$ cat config.mk
export PLATFORM = ihp-sg13g2
export DESIGN_NAME = tile_map_renderer
export DESIGN_NICKNAME = d
export VERILOG_FILES = /design/src/rtl/tile_map_renderer.sv
export SDC_FILE = /design/constraint.sdc
export NUM_CORES = 1
export LEC_CHECK = 0
export ABC_AREA = 1
export BUFFER_PORTS_ARGS = -buffer_cell sg13g2_buf_2
export CORE_MARGIN = 17
export CORE_UTILIZATION = 53
export CTS_BUF_LIST = sg13g2_buf_4
export DETAILED_ROUTE_END_ITERATION = 6
export PLACE_DENSITY = 0.78
export REMOVE_ABC_BUFFERS = 1
export SLEW_MARGIN = 5
export SYNTH_ARGS = -nofsm -noshare
export SYNTH_HDL_FRONTEND = slang
export SYNTH_SLANG_ARGS = --single-unit
$ cat constraint.sdc
create_clock -name clock -period 2.65 [get_ports clock]
set_input_delay 0 -clock clock [delete_from_list [all_inputs] [get_ports clock]]
set_output_delay 0 -clock clock [all_outputs]
set_load 0.005 [all_outputs]
$ cat src/rtl/tile_map_renderer.sv
// Tile-map frame renderer: walks the raster left-to-right, top-to-bottom.
// It reads the map once per tile span and looks up tile and sprite pixels.
// It streams each pixel to the display port, with a border colour off-map.
//
// Handshake: pixelWrite is the valid. Once raised, pixelWrite, xAddr, yAddr
// and pixelData stay stable until a cycle with pixelReady=1. That cycle is
// the single accept. pixelWrite drops on the following edge.
module tile_map_renderer #(
    parameter int          SCREEN_W   = 240,
    parameter int          SCREEN_H   = 320,
    parameter int          X_BITS     = 8,
    parameter int          Y_BITS     = 9,
    parameter int          TILE_LOG2  = 3,
    parameter int          MAP_W      = 30,
    parameter int          MAP_H      = 40,
    parameter int          MAP_AW     = 11,
    parameter int          TYPE_BITS  = 2,
    parameter int          MEM_LAT    = 1,
    parameter logic [15:0] TRANSP     = 16'h07E0,
    parameter logic [15:0] BORDER     = 16'h0000,
    parameter int          CONTINUOUS = 0
) (
    input  logic                            clock,
    input  logic                            reset,
    input  logic                            frame_start,
    input  logic                            sprite_en,
    input  logic [7:0]                      sprite_x,
    input  logic [7:0]                      sprite_y,
    output logic [MAP_AW-1:0]               map_addr,
    input  logic [TYPE_BITS-1:0]            map_type,
    output logic [TYPE_BITS+2*TILE_LOG2-1:0] tile_addr,
    input  logic [15:0]                     tile_data,
    output logic [2*TILE_LOG2-1:0]          sprite_addr,
    input  logic [15:0]                     sprite_data,
    output logic [X_BITS-1:0]               xAddr,
    output logic [Y_BITS-1:0]               yAddr,
    output logic [15:0]                     pixelData,
    output logic                            pixelWrite,
    input  logic                            pixelReady,
    output logic                            busy,
    output logic                            frame_done,
    output logic [2:0]                      state_dbg
);

    typedef enum logic [2:0] {
        S_IDLE     = 3'd0,
        S_MAP_REQ  = 3'd1,
        S_MAP_WAIT = 3'd2,
        S_PIX_REQ  = 3'd3,
        S_PIX_WAIT = 3'd4,
        S_WRITE    = 3'd5,
        S_DONE     = 3'd6
    } state_t;

    localparam logic [7:0] LAT_W = 8'(MEM_LAT);

    state_t                 state;
    logic [X_BITS-1:0]      x_q;
    logic [Y_BITS-1:0]      y_q;
    logic [TYPE_BITS-1:0]   type_q;
    logic                   border_q;
    logic                   sp_en_q;
    logic [7:0]             sp_x_q;
    logic [7:0]             sp_y_q;
    logic [7:0]             wait_cnt;

    logic [MAP_AW-1:0]      tx_w;
    logic [MAP_AW-1:0]      ty_w;
    logic [MAP_AW-1:0]      map_lin;
    logic                   in_map;
    logic                   x_last;
    logic                   y_last;
    logic [X_BITS-1:0]      nx;
    logic [Y_BITS-1:0]      ny;
    logic [TILE_LOG2-1:0]   x_off;
    logic [TILE_LOG2-1:0]   y_off;
    logic [TILE_LOG2-1:0]   nx_off;
    logic [TILE_LOG2-1:0]   ny_off;
    logic                   sprite_hit;
    logic [15:0]            colour;

    assign state_dbg = state;

    // Tile coordinates, map address, raster advance and pixel colour selection.
    always_comb begin
        tx_w       = MAP_AW'(x_q >> TILE_LOG2);
        ty_w       = MAP_AW'(y_q >> TILE_LOG2);
        map_lin    = ty_w * MAP_AW'(MAP_W) + tx_w;
        in_map     = (32'(x_q >> TILE_LOG2) < MAP_W) && (32'(y_q >> TILE_LOG2) < MAP_H);
        x_last     = (x_q == X_BITS'(SCREEN_W - 1));
        y_last     = (y_q == Y_BITS'(SCREEN_H - 1));
        nx         = x_last ? '0 : x_q + X_BITS'(1);
        ny         = x_last ? y_q + Y_BITS'(1) : y_q;
        x_off      = x_q[TILE_LOG2-1:0];
        y_off      = y_q[TILE_LOG2-1:0];
        nx_off     = nx[TILE_LOG2-1:0];
        ny_off     = ny[TILE_LOG2-1:0];
        sprite_hit = sp_en_q
                     && (32'(x_q >> TILE_LOG2) == 32'(sp_x_q))
                     && (32'(y_q >> TILE_LOG2) == 32'(sp_y_q))
                     && (sprite_data != TRANSP);
        colour     = border_q ? BORDER : (sprite_hit ? sprite_data : tile_data);
    end

    // Frame sequencer. Every output is a register and clears on reset.
    // The pixel lookup address is valid during PIX_REQ, so the lookup data
    // arrives MEM_LAT cycles later, in the last PIX_WAIT cycle.
    always_ff @(posedge clock or posedge reset) begin
        if (reset) begin
            state       <= S_IDLE;
            x_q         <= '0;
            y_q         <= '0;
            type_q      <= '0;
            border_q    <= 1'b0;
            sp_en_q     <= 1'b0;
            sp_x_q      <= '0;
            sp_y_q      <= '0;
            wait_cnt    <= '0;
            map_addr    <= '0;
            tile_addr   <= '0;
            sprite_addr <= '0;
            xAddr       <= '0;
            yAddr       <= '0;
            pixelData   <= '0;
            pixelWrite  <= 1'b0;
            busy        <= 1'b0;
            frame_done  <= 1'b0;
        end else begin
            frame_done <= 1'b0;
            case (state)
                S_IDLE: begin
                    if (frame_start) begin
                        sp_en_q <= sprite_en;
                        sp_x_q  <= sprite_x;
                        sp_y_q  <= sprite_y;
                        x_q     <= '0;
                        y_q     <= '0;
                        busy    <= 1'b1;
                        state   <= S_MAP_REQ;
                    end
                end
                S_MAP_REQ: begin
                    if (in_map) begin
                        map_addr <= map_lin;
                        border_q <= 1'b0;
                        wait_cnt <= '0;
                        state    <= S_MAP_WAIT;
                    end else begin
                        border_q    <= 1'b1;
                        tile_addr   <= {type_q, y_off, x_off};
                        sprite_addr <= {y_off, x_off};
                        state       <= S_PIX_REQ;
                    end
                end
                S_MAP_WAIT: begin
                    // map_addr became visible on entry; the cell arrives MEM_LAT cycles later.
                    if (wait_cnt == LAT_W) begin
                        type_q      <= map_type;
                        tile_addr   <= {map_type, y_off, x_off};
                        sprite_addr <= {y_off, x_off};
                        state       <= S_PIX_REQ;
                    end else begin
                        wait_cnt <= wait_cnt + 8'd1;
                    end
                end
                S_PIX_REQ: begin
                    wait_cnt <= 8'd1;
                    state    <= S_PIX_WAIT;
                end
                S_PIX_WAIT: begin
                    if (wait_cnt == LAT_W) begin
                        pixelData  <= colour;
                        xAddr      <= x_q;
                        yAddr      <= y_q;
                        pixelWrite <= 1'b1;
                        state      <= S_WRITE;
                    end else begin
                        wait_cnt <= wait_cnt + 8'd1;
                    end
                end
                S_WRITE: begin
                    if (pixelReady) begin
                        pixelWrite <= 1'b0;
                        if (x_last && y_last) begin
                            frame_done <= 1'b1;
                            state      <= S_DONE;
                        end else begin
                            x_q <= nx;
                            y_q <= ny;
                            if (nx_off == '0) begin
                                state <= S_MAP_REQ;
                            end else begin
                                tile_addr   <= {type_q, ny_off, nx_off};
                                sprite_addr <= {ny_off, nx_off};
                                state       <= S_PIX_REQ;
                            end
                        end
                    end
                end
                S_DONE: begin
                    if (CONTINUOUS != 0) begin
                        sp_en_q <= sprite_en;
                        sp_x_q  <= sprite_x;
                        sp_y_q  <= sprite_y;
                        x_q     <= '0;
                        y_q     <= '0;
                        state   <= S_MAP_REQ;
                    end else begin
                        busy  <= 1'b0;
                        state <= S_IDLE;
                    end
                end
                default: state <= S_IDLE;
            endcase
        end
    end

endmodule

# Yosys cells after proc, flatten, opt, wreduce, memory -nomap -nowiden
# Cells that the tools add are included.
[classes]
addsub = 4
mul = 1
n_lt_le_gt_ge = 2
n_eq_ne = 22
muxes = 44
reduce_logical = 24
[op_table]
columns = ["cell", "count"]
rows = [
  ["8-bit two-way mux", 11],
  ["8-bit case mux with 3 select lines", 2],
  ["9-bit two-way mux", 4],
  ["16-bit two-way mux", 2],
  ["6-bit two-way mux", 5],
  ["2-bit inequality test (second input constant)", 10],
  ["3-bit case mux with 6 select lines", 1],
  ["6-bit case mux with 3 select lines", 1],
  ["9-bit case mux with 2 select lines", 1],
  ["8-bit by 1-bit adder with 8-bit output (second input constant)", 2],
  ["16-bit by 11-bit inequality test with 1-bit output (second input constant)", 1],
  ["8-bit case mux with 2 select lines", 1],
  ["3-bit two-way mux", 5],
  ["11-bit by 5-bit adder with 11-bit output", 1],
  ["6-bit by 4-bit multiplier with 10-bit output (second input constant)", 1],
  ["2-bit AND reduction", 5],
  ["9-bit by 1-bit adder with 9-bit output (second input constant)", 1],
  ["3-bit equality test (second input constant)", 3],
  ["9-bit equality test (second input constant)", 1],
  ["5-bit by 8-bit equality test with 1-bit output", 1],
  ["6-bit by 8-bit equality test with 1-bit output", 1],
  ["8-bit by 1-bit equality test with 1-bit output (second input constant)", 1],
  ["8-bit equality test (second input constant)", 1],
  ["1-bit two-way mux", 8],
  ["15 further kinds", 27],
]
[word_totals]
reg_bits = 109
in_bits = 55
out_inout_bits = 64

# Logic depth before layout (Yosys ltp)
# Gate-level depths: netlist (run 1).
[depth]
depth_word = 7
ltp_mapped = 19

# Least setup slack after synthesis (run 1)
# No wires, ideal clock.
[synth_path]
kind = "register -> register"
startpoint = "reg y_q[4]"
endpoint = "reg map_addr[8]"
arrival_ns = 1.269
required_time_ns = 2.532
slack_ns = 1.263
path_stages_with_launch = 18
cell_sequence = "dfrbpq_1 > buf_8 > inv_1 > nand2_2 > nand2_2 > nand2_1 > nand2_2 > o21ai_1 > nand3_1 > nand2b_2 > nand2_2 > nand2_1 > nand2_1 > a21oi_2 > nand2_1 > nand2_1 > nand3_1 > nand2_1"
[synth_between]
elab_chain_cells = 3
[synth_lines]
columns = ["item", "line", "text"]
rows = [
  ["start: declaration", "59", "logic [Y_BITS-1:0] y_q;"],
  ["start signal: assignment", "189", "y_q <= ny;"],
  ["branches (longest 3 deep; another with 11-bit by 5-bit adder with 11-bit output)", "--", ""],
  ["end signal: assignment", "144", "map_addr <= map_lin;"],
  ["end: declaration", "29", "output logic [MAP_AW-1:0] map_addr,"],
]
# Parallel ways; which one is timed is not known.
# A chain may end at the register's enable or synchronous reset.

# Worst setup path after layout (run 1)
[layout_path]
startpoint = "reg y_q[6]"
endpoint = "reg pixelData[4]"
[layout_between]
elab_chain_cells = 5
[layout_lines]
columns = ["item", "line", "text"]
rows = [
  ["6-bit by 8-bit equality test with 1-bit output", "100", "&& (32'(y_q >> TILE_LOG2) == 32'(sp_y_q))"],
  ["1-bit logical AND", "100", ""],
  ["1-bit logical AND", "101", "&& (sprite_data != TRANSP);"],
  ["16-bit two-way mux (2 in series)", "102", "colour = border_q ? BORDER : (sprite_hit ? sprite_data : tile_data);"],
  ["end signal: assignment", "172", "pixelData <= colour;"],
  ["end: declaration", "37", "output logic [15:0] pixelData,"],
]
# Every way passes these cells.

==> metrics.cfg, run 1 <==
[run_status]
status = finished with violations
violations = fanout limit

[place]
dp_slack_ns = 0.8446
gp_congestion = 0.5923
numPortBuffers = 118
dp_hpwl_mm = 17.37

[cts]
cts_tree = built
clock_latency_ns = 0.30
numCtsBuffers = 17
cts.sinks = 103
htree_num_levels = 4
clkSlewWorstSetupHoldPaths_ns = 0.05
clk_path_buf_depth = 2
clockRootBuffer = buf_4

[route]
totalWireLength_mm = 22.83
firstDrtPassIters = 5
vias_per_cell = 6.065
first_iter_violations = 403
vias = 5519
drc = 0
wl_per_cell_um = 25.08
ant_nets = 0

[synthesis]
netlist_area_um2 = 10280
syn_area_per_cell_um2 = 14.67
yosysSeqAreaShare_pct = 49.08
synth.distinct_cells = 33
yosys_register_bits = 103
syn_inst = 701
ys_warn_count = 1

[global_routing]
grt_max_degree = 17
grt_first_pass_wirelength_mm = 36.30
overflow = 0
grt_usage_pct = 10.32
grt_pass1_vias = 5531
antenna_found_initial = 0

[timing]
tns_ns = 0
setup_viol = 0
layout_setup_ws_ns = 0.4633
fin_skew_ns = 0.006853
rsz0062_at_grt = false
tightestPinTransition_ns = 0.3926
hold_violations = 0
drv_fanout = 1
fin_crit_ns = 2.187
relSlewSlack_pct = 84.34
drv_slew = 0
period_share_pct = 82.52
fmax_mhz = 457.3

[hold_path]
holdPathStages = 5
worstHoldEndpoint = state_dbg[2]$_DFFE_PP0P_
hp-start = frame_start
hold_class = primary input to flop

[floorplan]
die-area_um2 = 30020
initial_core_util_pct = 54.46
row_count = 36
die_height_um = 173.3
num_io_pins = 119
coreArea_um2 = 18880
dieWidth_um = 173.3
taps = 0

[setup_path]
arrival_ns = 2.37
timing.rr.start = y_q[6]$_DFFE_PP0P_
critPathLaunchType = flop
path_class = flop to flop
crit_fanout = 8
reg2reg_to = pixelData[4]$_DFFE_PP0P_
rrSetupSlack_ns = 0.46
required_ns = 2.83
reg2reg_depth = 12
cp-end-kind = flop

[layout]
nFillCells = 905
syn_to_final_growth_pct = 21.50
drive_above_1_share_pct = 19.23
nNetsFinal = 958
n_antenna_cell = 0

[power_and_ir_drop]
p_leak_nw = 485.7
powerDensity_nw_per_um2 = 410.1
peakVddDrop_mv = 5.001
total_power_mw = 5.122

[run]
max_cap_viol_count = 0

-- synthesized netlist by cell type, drive strengths merged --
cell	instances	share of area [%]
nand2b	16	1.5
nand4	11	1.2
a21oi	39	3.5
nor2	60	4.5
nor3	14	1.4
nor2b	3	0.30
a22oi	8	0.84
buf	31	3.2
xor2	4	0.56
a221oi	2	0.28
mux2	14	2.5
xnor2	13	1.8
a21o	4	0.49
inv	95	5.4
nand3	44	3.9
dfrbpq	103	49
nand3b	5	0.62
and2	2	0.18
nand2	140	10
o21ai	84	7.4
nor4	9	0.95
-- report_power, final --
group / switching, mW / internal, mW
Clock: 0.340 / 0.245
Sequential: 0.219 / 2.84
Combinational: 0.778 / 0.704
-- area by class of cell --
| cell class | instances | area, µm² | area share (%) |
|---|---|---|---|
| Sequential cell | 103 | 5046 | 40.40 |
| Multi-Input combinational cell | 472 | 4356 | 34.88 |
| Timing Repair Buffer | 214 | 2239 | 17.93 |
| Inverter | 95 | 553.4 | 4.431 |
| Clock buffer | 17 | 246.8 | 1.976 |
| Clock inverter | 9 | 48.99 | 0.3922 |
-- logic make-up (layout without fill, tap and decap cells) --
family	Yosys count	in the layout	share of synthesized area (%)
buffers and inverters	126	335	8.542
AOI/OAI and AO/OA	137	137	12.53
DFF	103	103	49.08
xor gates and xnor gates	17	17	2.400
muxes	14	14	2.471
and+or+nand+nor	304	304	24.97
-- state kept, by name, indices dropped and copies added (netlist names), 9 cells and up --
| name | flops |
|---|---|
| y_q | 9 |
| yAddr | 9 |
| map_addr | 11 |
| pixelData | 16 |
-- metal layers --
layer / wire length (µm) / global-route usage, %
Metal2: 11920 / 27.02
Metal3: 10090 / 15.62
Metal4: 816 / 0.02997
Metal5: 0 / 0
-- through the flow --
stage / cells / utilization [%] / cell area [µm²] / hold WS (ns)
finish: 910 / 66.17 / 12490 / 0.1326
global placement: 832 / 60.10 / 11350 / 0.1658
CTS: 910 / 66.17 / 12490 / 0.1247
detailed placement: 832 / 60.10 / 11350 / 0.1692
floorplan: 670 / - / 9956 / 0.09939
global route: 910 / 66.17 / 12490 / 0.1345
-- worst max-delay path, stage by stage, from the launching register on --
cell	delay [ns]
dfrbpq_1	0.23
inv_2	0.04
buf_1	0.18
nor2_1	0.07
nor4_1	0.14
nand4_1	0.15
nor4_1	0.20
nand2_2	0.17
inv_2	0.05
buf_1	0.19
o21ai_1	0.15
o21ai_1	0.11
dlygate4sd3_1	0.38
-- what timing repair did --
action,4_1_cts,5_1_grt
endpoints found under the hold margin,37,0
setup endpoints to repair,0,0
resized for setup,0,0
setup buffers,0,0
hold buffers,52,0
-- cells in the final DEF (no fill, tap or decap), types with 8 or more instances in the layout --
master,instances
xnor2_1,13
buf_2,118
a22oi_1,8
a21oi_1,38
dlygate4sd3_1,52
dfrbpq_1,103
nand3_1,44
nor3_1,11
o21ai_1,84
nand4_1,11
nand2_1,123
nand2b_1,15
buf_4,17
nand2_2,17
inv_1,94
nor4_1,9
buf_1,44
nor2_1,53
mux2_1,14
-- how the worst max path moves through the flow --
stage	start	endpoint	slack (ns)	cells after the start
detailed placement	y_q[5]$_DFFE_PP0P_	y_q[8]$_DFFE_PP0P_	0.84	16
floorplan	state_dbg[1]$_DFFE_PP0P_	y_q[8]$_DFFE_PP0P_	0.11	14
global placement	y_q[6]$_DFFE_PP0P_	map_addr[10]$_DFFE_PP0P_	0.97	14
CTS	y_q[6]$_DFFE_PP0P_	pixelData[4]$_DFFE_PP0P_	0.54	12
global route	y_q[6]$_DFFE_PP0P_	pixelData[4]$_DFFE_PP0P_	0.27	12
finish	y_q[6]$_DFFE_PP0P_	pixelData[4]$_DFFE_PP0P_	0.46	12
(Power assumes the default switching activity.)
==> run 2, diff against run 1 <==
--- a/config.mk
+++ b/config.mk
@@ -8,10 +8,10 @@
 export ABC_AREA = 1
 export BUFFER_PORTS_ARGS = -buffer_cell sg13g2_buf_2
 export CORE_MARGIN = 17
-export CORE_UTILIZATION = 53
+export CORE_UTILIZATION = 52
 export CTS_BUF_LIST = sg13g2_buf_4
 export DETAILED_ROUTE_END_ITERATION = 6
-export PLACE_DENSITY = 0.78
+export PLACE_DENSITY = 0.8
 export REMOVE_ABC_BUFFERS = 1
 export SLEW_MARGIN = 5
 export SYNTH_ARGS = -nofsm -noshare
==> constraint.sdc (replaced) <==
create_clock -name clock -period 1.76 [get_ports clock]
set_input_delay 0 -clock clock [delete_from_list [all_inputs] [get_ports clock]]
set_output_delay 0 -clock clock [all_outputs]
set_load 0.005 [all_outputs]
==> metrics.cfg, run 2 (same netlist as run 1, synthesis figures left out) <==
[run_status]
status = finished with violations
violations = fanout limit

[route]
totalWireLength_mm = 23.75  ; +4.0%
first_iter_violations = 433  ; +7.4%
vias = 5596  ; +1.4%
vias_per_cell = 5.979  ; -1.4%
ant_nets = 0  ; unchanged
firstDrtPassIters = 4  ; -1
drc = 0  ; unchanged
wl_per_cell_um = 25.37  ; +1.1%

[layout]
drive_above_1_share_pct = 20.51  ; +1.3 points
regMostFlops = pixelData
fin_area_um2 = 12730  ; +1.9%
largest_reg_flops = 16  ; unchanged
syn_to_final_growth_pct = 23.86
layout_commonest_cell = buf_2
nNetsFinal = 984  ; +2.7%
final_cell_mix = buf_2 (124), nand2_1 (121), dfrbpq_1 (98)
reg_top3 = pixelData x16, map_addr x11
nFillCells = 927  ; +2.4%
n_antenna_cell = 0  ; unchanged

[timing]
drv_slew = 0  ; unchanged
hold_violations = 0  ; unchanged
tightestPinTransition_ns = 0.3100  ; -0.08264 ns
drv_fanout = 1  ; unchanged
period_share_pct = 95.23  ; +13 points
fin_skew_ns = 0.01049  ; +0.003639 ns
setup_viol = 0  ; unchanged
relSlewSlack_pct = 87.64  ; +3.3 points
fmax_mhz = 596.6  ; +30%
rsz0062_at_grt = true
layout_setup_ws_ns = 0.08394  ; -0.3794 ns
fin_crit_ns = 1.676  ; -0.5106 ns

[setup_path]
path_class = flop to flop
slowest_stage = dfrbpq_2
cpPeakStageDelay_ns = 0.24  ; -0.14 ns
crit_fanout = 6  ; -2
worst_path_most_repeated_cell = nand2_1
cp-end-kind = flop
path_cells = nand2_2, buf_2, nand3_1, nand3_1, nand2_1, nand2_2, nand2_2, xnor2_1, nand3_1, nand2_1, nand2_1, nand2_2, nand2_1, nand2_1, nand3_1, nand2_1
arrival_ns = 1.86  ; -0.51 ns
required_ns = 1.94  ; -0.89 ns
critPathLaunchType = flop

[floorplan]
dieWidth_um = 174.6  ; +0.77%
die-area_um2 = 30490  ; +1.5%
taps = 0  ; unchanged
die_height_um = 174.6  ; +0.77%
num_io_pins = 119  ; unchanged
initial_core_util_pct = 53.90  ; -0.56 points
coreArea_um2 = 19070  ; +1.0%
row_count = 36  ; unchanged

[power_and_ir_drop]
p_comb_share_pct = 28.2  ; -0.7 points
clkPwrFrac_pct = 11.5  ; about the same
p_leak_nw = 482.7  ; -0.63%
internal_power_mw = 5.603  ; +48%
p_seq_share_pct = 60.3  ; +0.7 points
p_sw_share_pct = 26.31  ; +0.22 points
p_sw_mw = 2.001  ; +50%
powerDensity_nw_per_um2 = 597.2  ; +46%
peakVddDrop_mv = 26.09  ; +420%

[place]
placed_area_um2 = 11470  ; +1.1%
dp_slack_ns = -0.01388  ; -0.8585 ns
gp_congestion = 0.5285  ; -11%
numPortBuffers = 118  ; unchanged
dp_hpwl_mm = 17.12  ; -1.4%

[cts]
numCtsBuffers = 17  ; unchanged
clock_latency_ns = 0.30  ; about the same
clkSlewWorstSetupHoldPaths_ns = 0.05  ; about the same
cts.sinks = 103  ; unchanged
clockRootBuffer = buf_4
cts_tree = built
clk_path_buf_depth = 2  ; unchanged
htree_num_levels = 4  ; unchanged

[global_routing]
grt_max_degree = 17  ; unchanged
antenna_found_initial = 0  ; unchanged
grt_pass1_vias = 5596  ; +1.2%
overflow = 0  ; unchanged
grt_first_pass_wirelength_mm = 36.95  ; +1.8%
grt_usage_pct = 10.45  ; +0.13 points

[hold_path]
hold_class = primary input to flop

[run]
max_cap_viol_count = 0  ; unchanged

==> run 2: changes by cell type in the layout (fill, tap and decap cells not counted) <==
cell / before / now
buf_1: 44 / 62
buf_2: 118 / 124
buf_4: 17 / 18
buf_8: 0 / 1
dfrbpq_1: 103 / 98
dfrbpq_2: 0 / 5
inv_1: 94 / 92
inv_2: 7 / 9
nand2_1: 123 / 121
nand2_2: 17 / 19
==> run 2: path summary, 6_finish.rpt <==
check	start	end	slack, ns	depth (start not counted)
max in group asynchronous	reset	map_addr[5]$_DFFE_PP0P_	1.26	4
setup reg to reg	y_q[5]$_DFFE_PP0P_	map_addr[8]$_DFFE_PP0P_	0.08	16
hold reg to reg	xAddr[4]$_DFFE_PP0P_	xAddr[4]$_DFFE_PP0P_	0.29	2
min in group asynchronous	reset	pixelData[2]$_DFFE_PP0P_	0.17	3
setup / recovery	y_q[5]$_DFFE_PP0P_	map_addr[8]$_DFFE_PP0P_	0.08	16
hold / removal	frame_start	state_dbg[2]$_DFFE_PP0P_	0.14	5
==> run 2: power by group through the flow <==
stage | clock network, mW | registers (mW) | logic (mW)
3_3_place_gp | 0 | 4.61 | 1.96
2_1_floorplan | 0 | 4.58 | 1.13
4_1_cts | 0.897 | 4.59 | 2.12
3_5_place_dp | 0 | 4.63 | 2.03
6_report | 0.874 | 4.59 | 2.14
5_1_grt | 0.981 | 4.64 | 2.38
==> run 2: through the flow <==
step                      setup TNS [ns]  hold WS, ns  instances  utilization [%]  power (mW)
final                                  0       0.1413        936            66.76       7.604
after global routing            -0.04443       0.1160        936            66.76       8.005
after CTS                              0       0.1049        923            66.14       7.599
after detailed placement        -0.01388       0.1804        845            60.13       6.662
after global placement                 0       0.1734        845            60.13       6.575
after floorplan                   -35.95      0.09939        670                -       5.719
==> run 2: timing repair <==
action	CTS	global route
endpoints found under the setup margin	2	10
pin swaps	0	9
hold buffers	52	0
setup buffers	0	13
gates resized for setup	1	11
hold endpoints to repair	39	0
==> run 2: final cells by class <==
class / instances / area [µm²] / area share, %
Inverter: 95 / 557.0 / 4.374
Sequential cell: 103 / 5055 / 39.70
Multi-Input combinational cell: 472 / 4364 / 34.27
Clock buffer: 17 / 246.8 / 1.938
Timing Repair Buffer: 240 / 2462 / 19.34
Clock inverter: 9 / 48.99 / 0.3847
==> run 2: routing by layer <==
layer | GRT usage, % | wire (µm) | vias to the layer above
Metal5 | 0 | 23 | -
Metal1 | - | - | 2831
Metal3 | 15.84 | 10410 | 177
Metal4 | 1.154 | 1321 | 8
Metal2 | 26.15 | 11990 | 2580
==> run 2: critical path, delay by kind of cell, from the launching register on <==
family | cells | cell delay, ns
and+or+nand+nor | 14 | 1.08
DFF | 1 | 0.24
buffers and inverters | 1 | 0.13
xor gates and xnor gates | 1 | 0.13
==> run 3, diff against run 2 <==
--- a/config.mk
+++ b/config.mk
@@ -5,13 +5,12 @@
 export SDC_FILE = /design/constraint.sdc
 export NUM_CORES = 1
 export LEC_CHECK = 0
-export ABC_AREA = 1
 export BUFFER_PORTS_ARGS = -buffer_cell sg13g2_buf_2
 export CORE_MARGIN = 17
-export CORE_UTILIZATION = 52
+export CORE_UTILIZATION = 51
 export CTS_BUF_LIST = sg13g2_buf_4
 export DETAILED_ROUTE_END_ITERATION = 6
-export PLACE_DENSITY = 0.8
+export PLACE_DENSITY = 0.79
 export REMOVE_ABC_BUFFERS = 1
 export SLEW_MARGIN = 5
 export SYNTH_ARGS = -nofsm -noshare
==> metrics.cfg, run 3 <==
[timing]
setup_viol = 0  ; unchanged
fmax_mhz = 616.3  ; +3.3%
drv_slew = 0  ; unchanged
tightestPinTransition_ns = 0.3408  ; +0.03087 ns
drv_fanout = 1  ; unchanged
fin_crit_ns = 1.622  ; -0.05358 ns
relSlewSlack_pct = 86.41  ; -1.2 points
rsz0062_at_grt = false
period_share_pct = 92.19  ; -3.0 points
timing.hold.ws_ns = 0.04909  ; -0.09218 ns
fin_skew_ns = 0.01091  ; +0.0004214 ns
hold_violations = 0  ; unchanged

[synthesis]
ys_warn_count = 1  ; unchanged
synth_top_cell_by_area = dfrbpq_1
yosysSeqAreaShare_pct = 49.48  ; +0.40 points
yosys_register_bits = 103  ; unchanged
netlist_area_um2 = 10200  ; -0.81%
synth_top_area_share_pct = 49.48  ; +0.40 points
synth_common_cells = dfrbpq_1 (103), o21ai_1 (58), mux2_1 (51)
ys_top_cells_by_area = dfrbpq_1 (49%), mux2_1 (9.1%), o21ai_1 (5.2%)
synth_most_common_cell = dfrbpq_1
syn_area_per_cell_um2 = 18.18  ; +24%
synth.distinct_cells = 39  ; +18%
ys.flop_type = dfrbpq_1
syn_inst = 561  ; -20%

[cts]
htree_num_levels = 4  ; unchanged
hold_buffers = 49  ; -5.8%
numCtsBuffers = 17  ; unchanged
clock_latency_ns = 0.30  ; about the same
clkSlewWorstSetupHoldPaths_ns = 0.06  ; about the same
clockRootBuffer = buf_4
postCtsSetupBuffers = 0  ; unchanged
clk_path_buf_depth = 2  ; unchanged
cts.sinks = 103  ; unchanged
post_cts_resized = 0  ; -1
cts_tree = built

[power_and_ir_drop]
powerDensity_nw_per_um2 = 572.4  ; -4.1%
internal_power_mw = 5.336  ; -4.8%
p_comb_share_pct = 26.5  ; -1.7 points
p_sw_mw = 1.684  ; -16%
p_seq_share_pct = 61.0  ; +0.7 points
p_leak_nw = 524.5  ; +8.7%
clkPwrFrac_pct = 12.5  ; +1.0 points
peakVddDrop_mv = 9.488  ; -64%
p_sw_share_pct = 23.98  ; -2.3 points

[place]
numPortBuffers = 118  ; unchanged
placed_cells = 701  ; -17%
dp_hpwl_mm = 15.36  ; -10%
placed_area_um2 = 11120  ; -3.1%
gp_congestion = 0.5141  ; -2.7%

[setup_path]
arrival_ns = 1.80  ; -0.06 ns
required_ns = 1.93  ; about the same
critPathLaunchType = flop
path_class = flop to flop
crit_fanout = 6  ; unchanged
reg2reg_depth = 8  ; -8
cp-end-kind = flop

[run_status]
violations = fanout limit
status = finished with violations

[run]
max_cap_viol_count = 0  ; unchanged

[layout]
reg_top3 = pixelData x16, map_addr x11
seq_area_um2 = 5046  ; -0.18%
final_cells = 779  ; -17%
nNetsFinal = 827  ; -16%
syn_to_final_growth_pct = 20.27
largest_reg_flops = 16  ; unchanged
n_antenna_cell = 0  ; unchanged
layout_commonest_cell = buf_2
multi_input_area_um2 = 4373  ; +0.21%
fin_area_um2 = 12260  ; -3.7%
regMostFlops = pixelData
final_cell_mix = buf_2 (125), dfrbpq_1 (103), buf_1 (64)
nFillCells = 903  ; -2.6%
drive_above_1_share_pct = 20.41  ; -0.10 points

[route]
vias = 4723  ; -16%
wl_metal3_mm = 8.974  ; -14%
ant_nets = 0  ; unchanged
wl_metal2_mm = 11.37  ; -5.2%
first_iter_violations = 284  ; -34%
wl_per_cell_um = 27.18  ; +7.1%
totalWireLength_mm = 21.17  ; -11%
wl_metal4_um = 828  ; -37%
vias_per_cell = 6.063  ; +1.4%
firstDrtPassIters = 4  ; unchanged
drc = 0  ; unchanged

[floorplan]
row_count = 36  ; unchanged
taps = 0  ; unchanged
num_io_pins = 119  ; unchanged
initial_core_util_pct = 53.10  ; -0.80 points
coreArea_um2 = 19200  ; +0.68%
die-area_um2 = 30770  ; +0.91%
dieWidth_um = 175.4  ; +0.46%
die_height_um = 175.4  ; +0.46%

[global_routing]
grt_pass1_vias = 4895  ; -13%
grt_first_pass_wirelength_mm = 32.98  ; -11%
antenna_found_initial = 0  ; unchanged
grt_usage_pct = 9.220  ; -1.2 points
grt_max_degree = 17  ; unchanged
overflow = 0  ; unchanged

[hold_path]
holdPathStages = 3  ; -2
hold_class = primary input to flop

run 3: changes by cell type in the layout (fill, tap and decap cells not counted), sizes merged, moves of 24 or more:
cell	change
nand2	-93
o21ai	-26
inv	-77
mux2	+37
and2	+24
nand3	-33
nor2	-32
run 3: final timing paths:
check,start,to,slack (ns)
worst max-delay path,y_q[5]$_DFFE_PP0P_,map_addr[6]$_DFFE_PP0P_,0.14
worst min-delay path,sprite_data[2],pixelData[2]$_DFFE_PP0P_,0.05
worst max register to register,y_q[5]$_DFFE_PP0P_,map_addr[6]$_DFFE_PP0P_,0.14
worst min register to register,map_addr[7]$_DFFE_PP0P_,map_addr[7]$_DFFE_PP0P_,0.29
max in group asynchronous,reset,pixelData[3]$_DFFE_PP0P_,1.13
min in group asynchronous,reset,type_q[0]$_DFFE_PP0P_,0.09
run 3: cell type report:
cell class                      count  area share (%)
Sequential cell                   103           41.15
Multi-Input combinational cell    391           35.66
Timing Repair Buffer              241           19.96
Clock buffer                       17           2.012
Inverter                           18          0.8285
Clock inverter                      9          0.3995
run 3: metal layers:
layer | vias to the layer above | GRT usage, % | share of wire (%)
Metal1 | 2418 | - | -
Metal5 | - | 0 | 0
Metal2 | 2175 | 24.16 | 54
Metal4 | 0 | 0.04387 | 3.9
Metal3 | 130 | 13.87 | 42
run 3: through the flow:
stage / worst slack, ns / TNS, ns / power, mW / utilization, %
after floorplan: -0.4982 / -33.13 / 5.367 / -
after global placement: 0.2193 / 0 / 6.017 / 57.90
after detailed placement: 0.1587 / 0 / 6.087 / 57.90
after CTS: 0.1393 / 0 / 7.030 / 63.61
after global routing: 0.0005314 / 0 / 7.375 / 63.86
final: 0.1375 / 0 / 7.020 / 63.86
run 3: cells by family after synthesis:
family | synth area share [%]
flops | 49.48
mux | 9.075
xor+xnor | 5.836
buf+inv | 7.634
simple gates | 16.64
compound gates | 11.33
run 3: power by group through the flow:
stage / Combinational (mW) / Clock, mW / Sequential [mW]
floorplan: 1.06 / 0 / 4.31
global placement: 1.71 / 0 / 4.30
detailed placement: 1.77 / 0 / 4.32
CTS: 1.85 / 0.909 / 4.27
global route: 2.05 / 0.998 / 4.32
finish: 1.86 / 0.879 / 4.28
run 3: worst max-delay path, cell delays in order, from the launching register on:
cell	delay [ns]
dfrbpq_1	0.27
buf_1	0.18
inv_2	0.09
a221oi_1	0.20
nor3_1	0.11
a221oi_1	0.32
nor2_1	0.12
xor2_1	0.12
o21ai_1	0.09
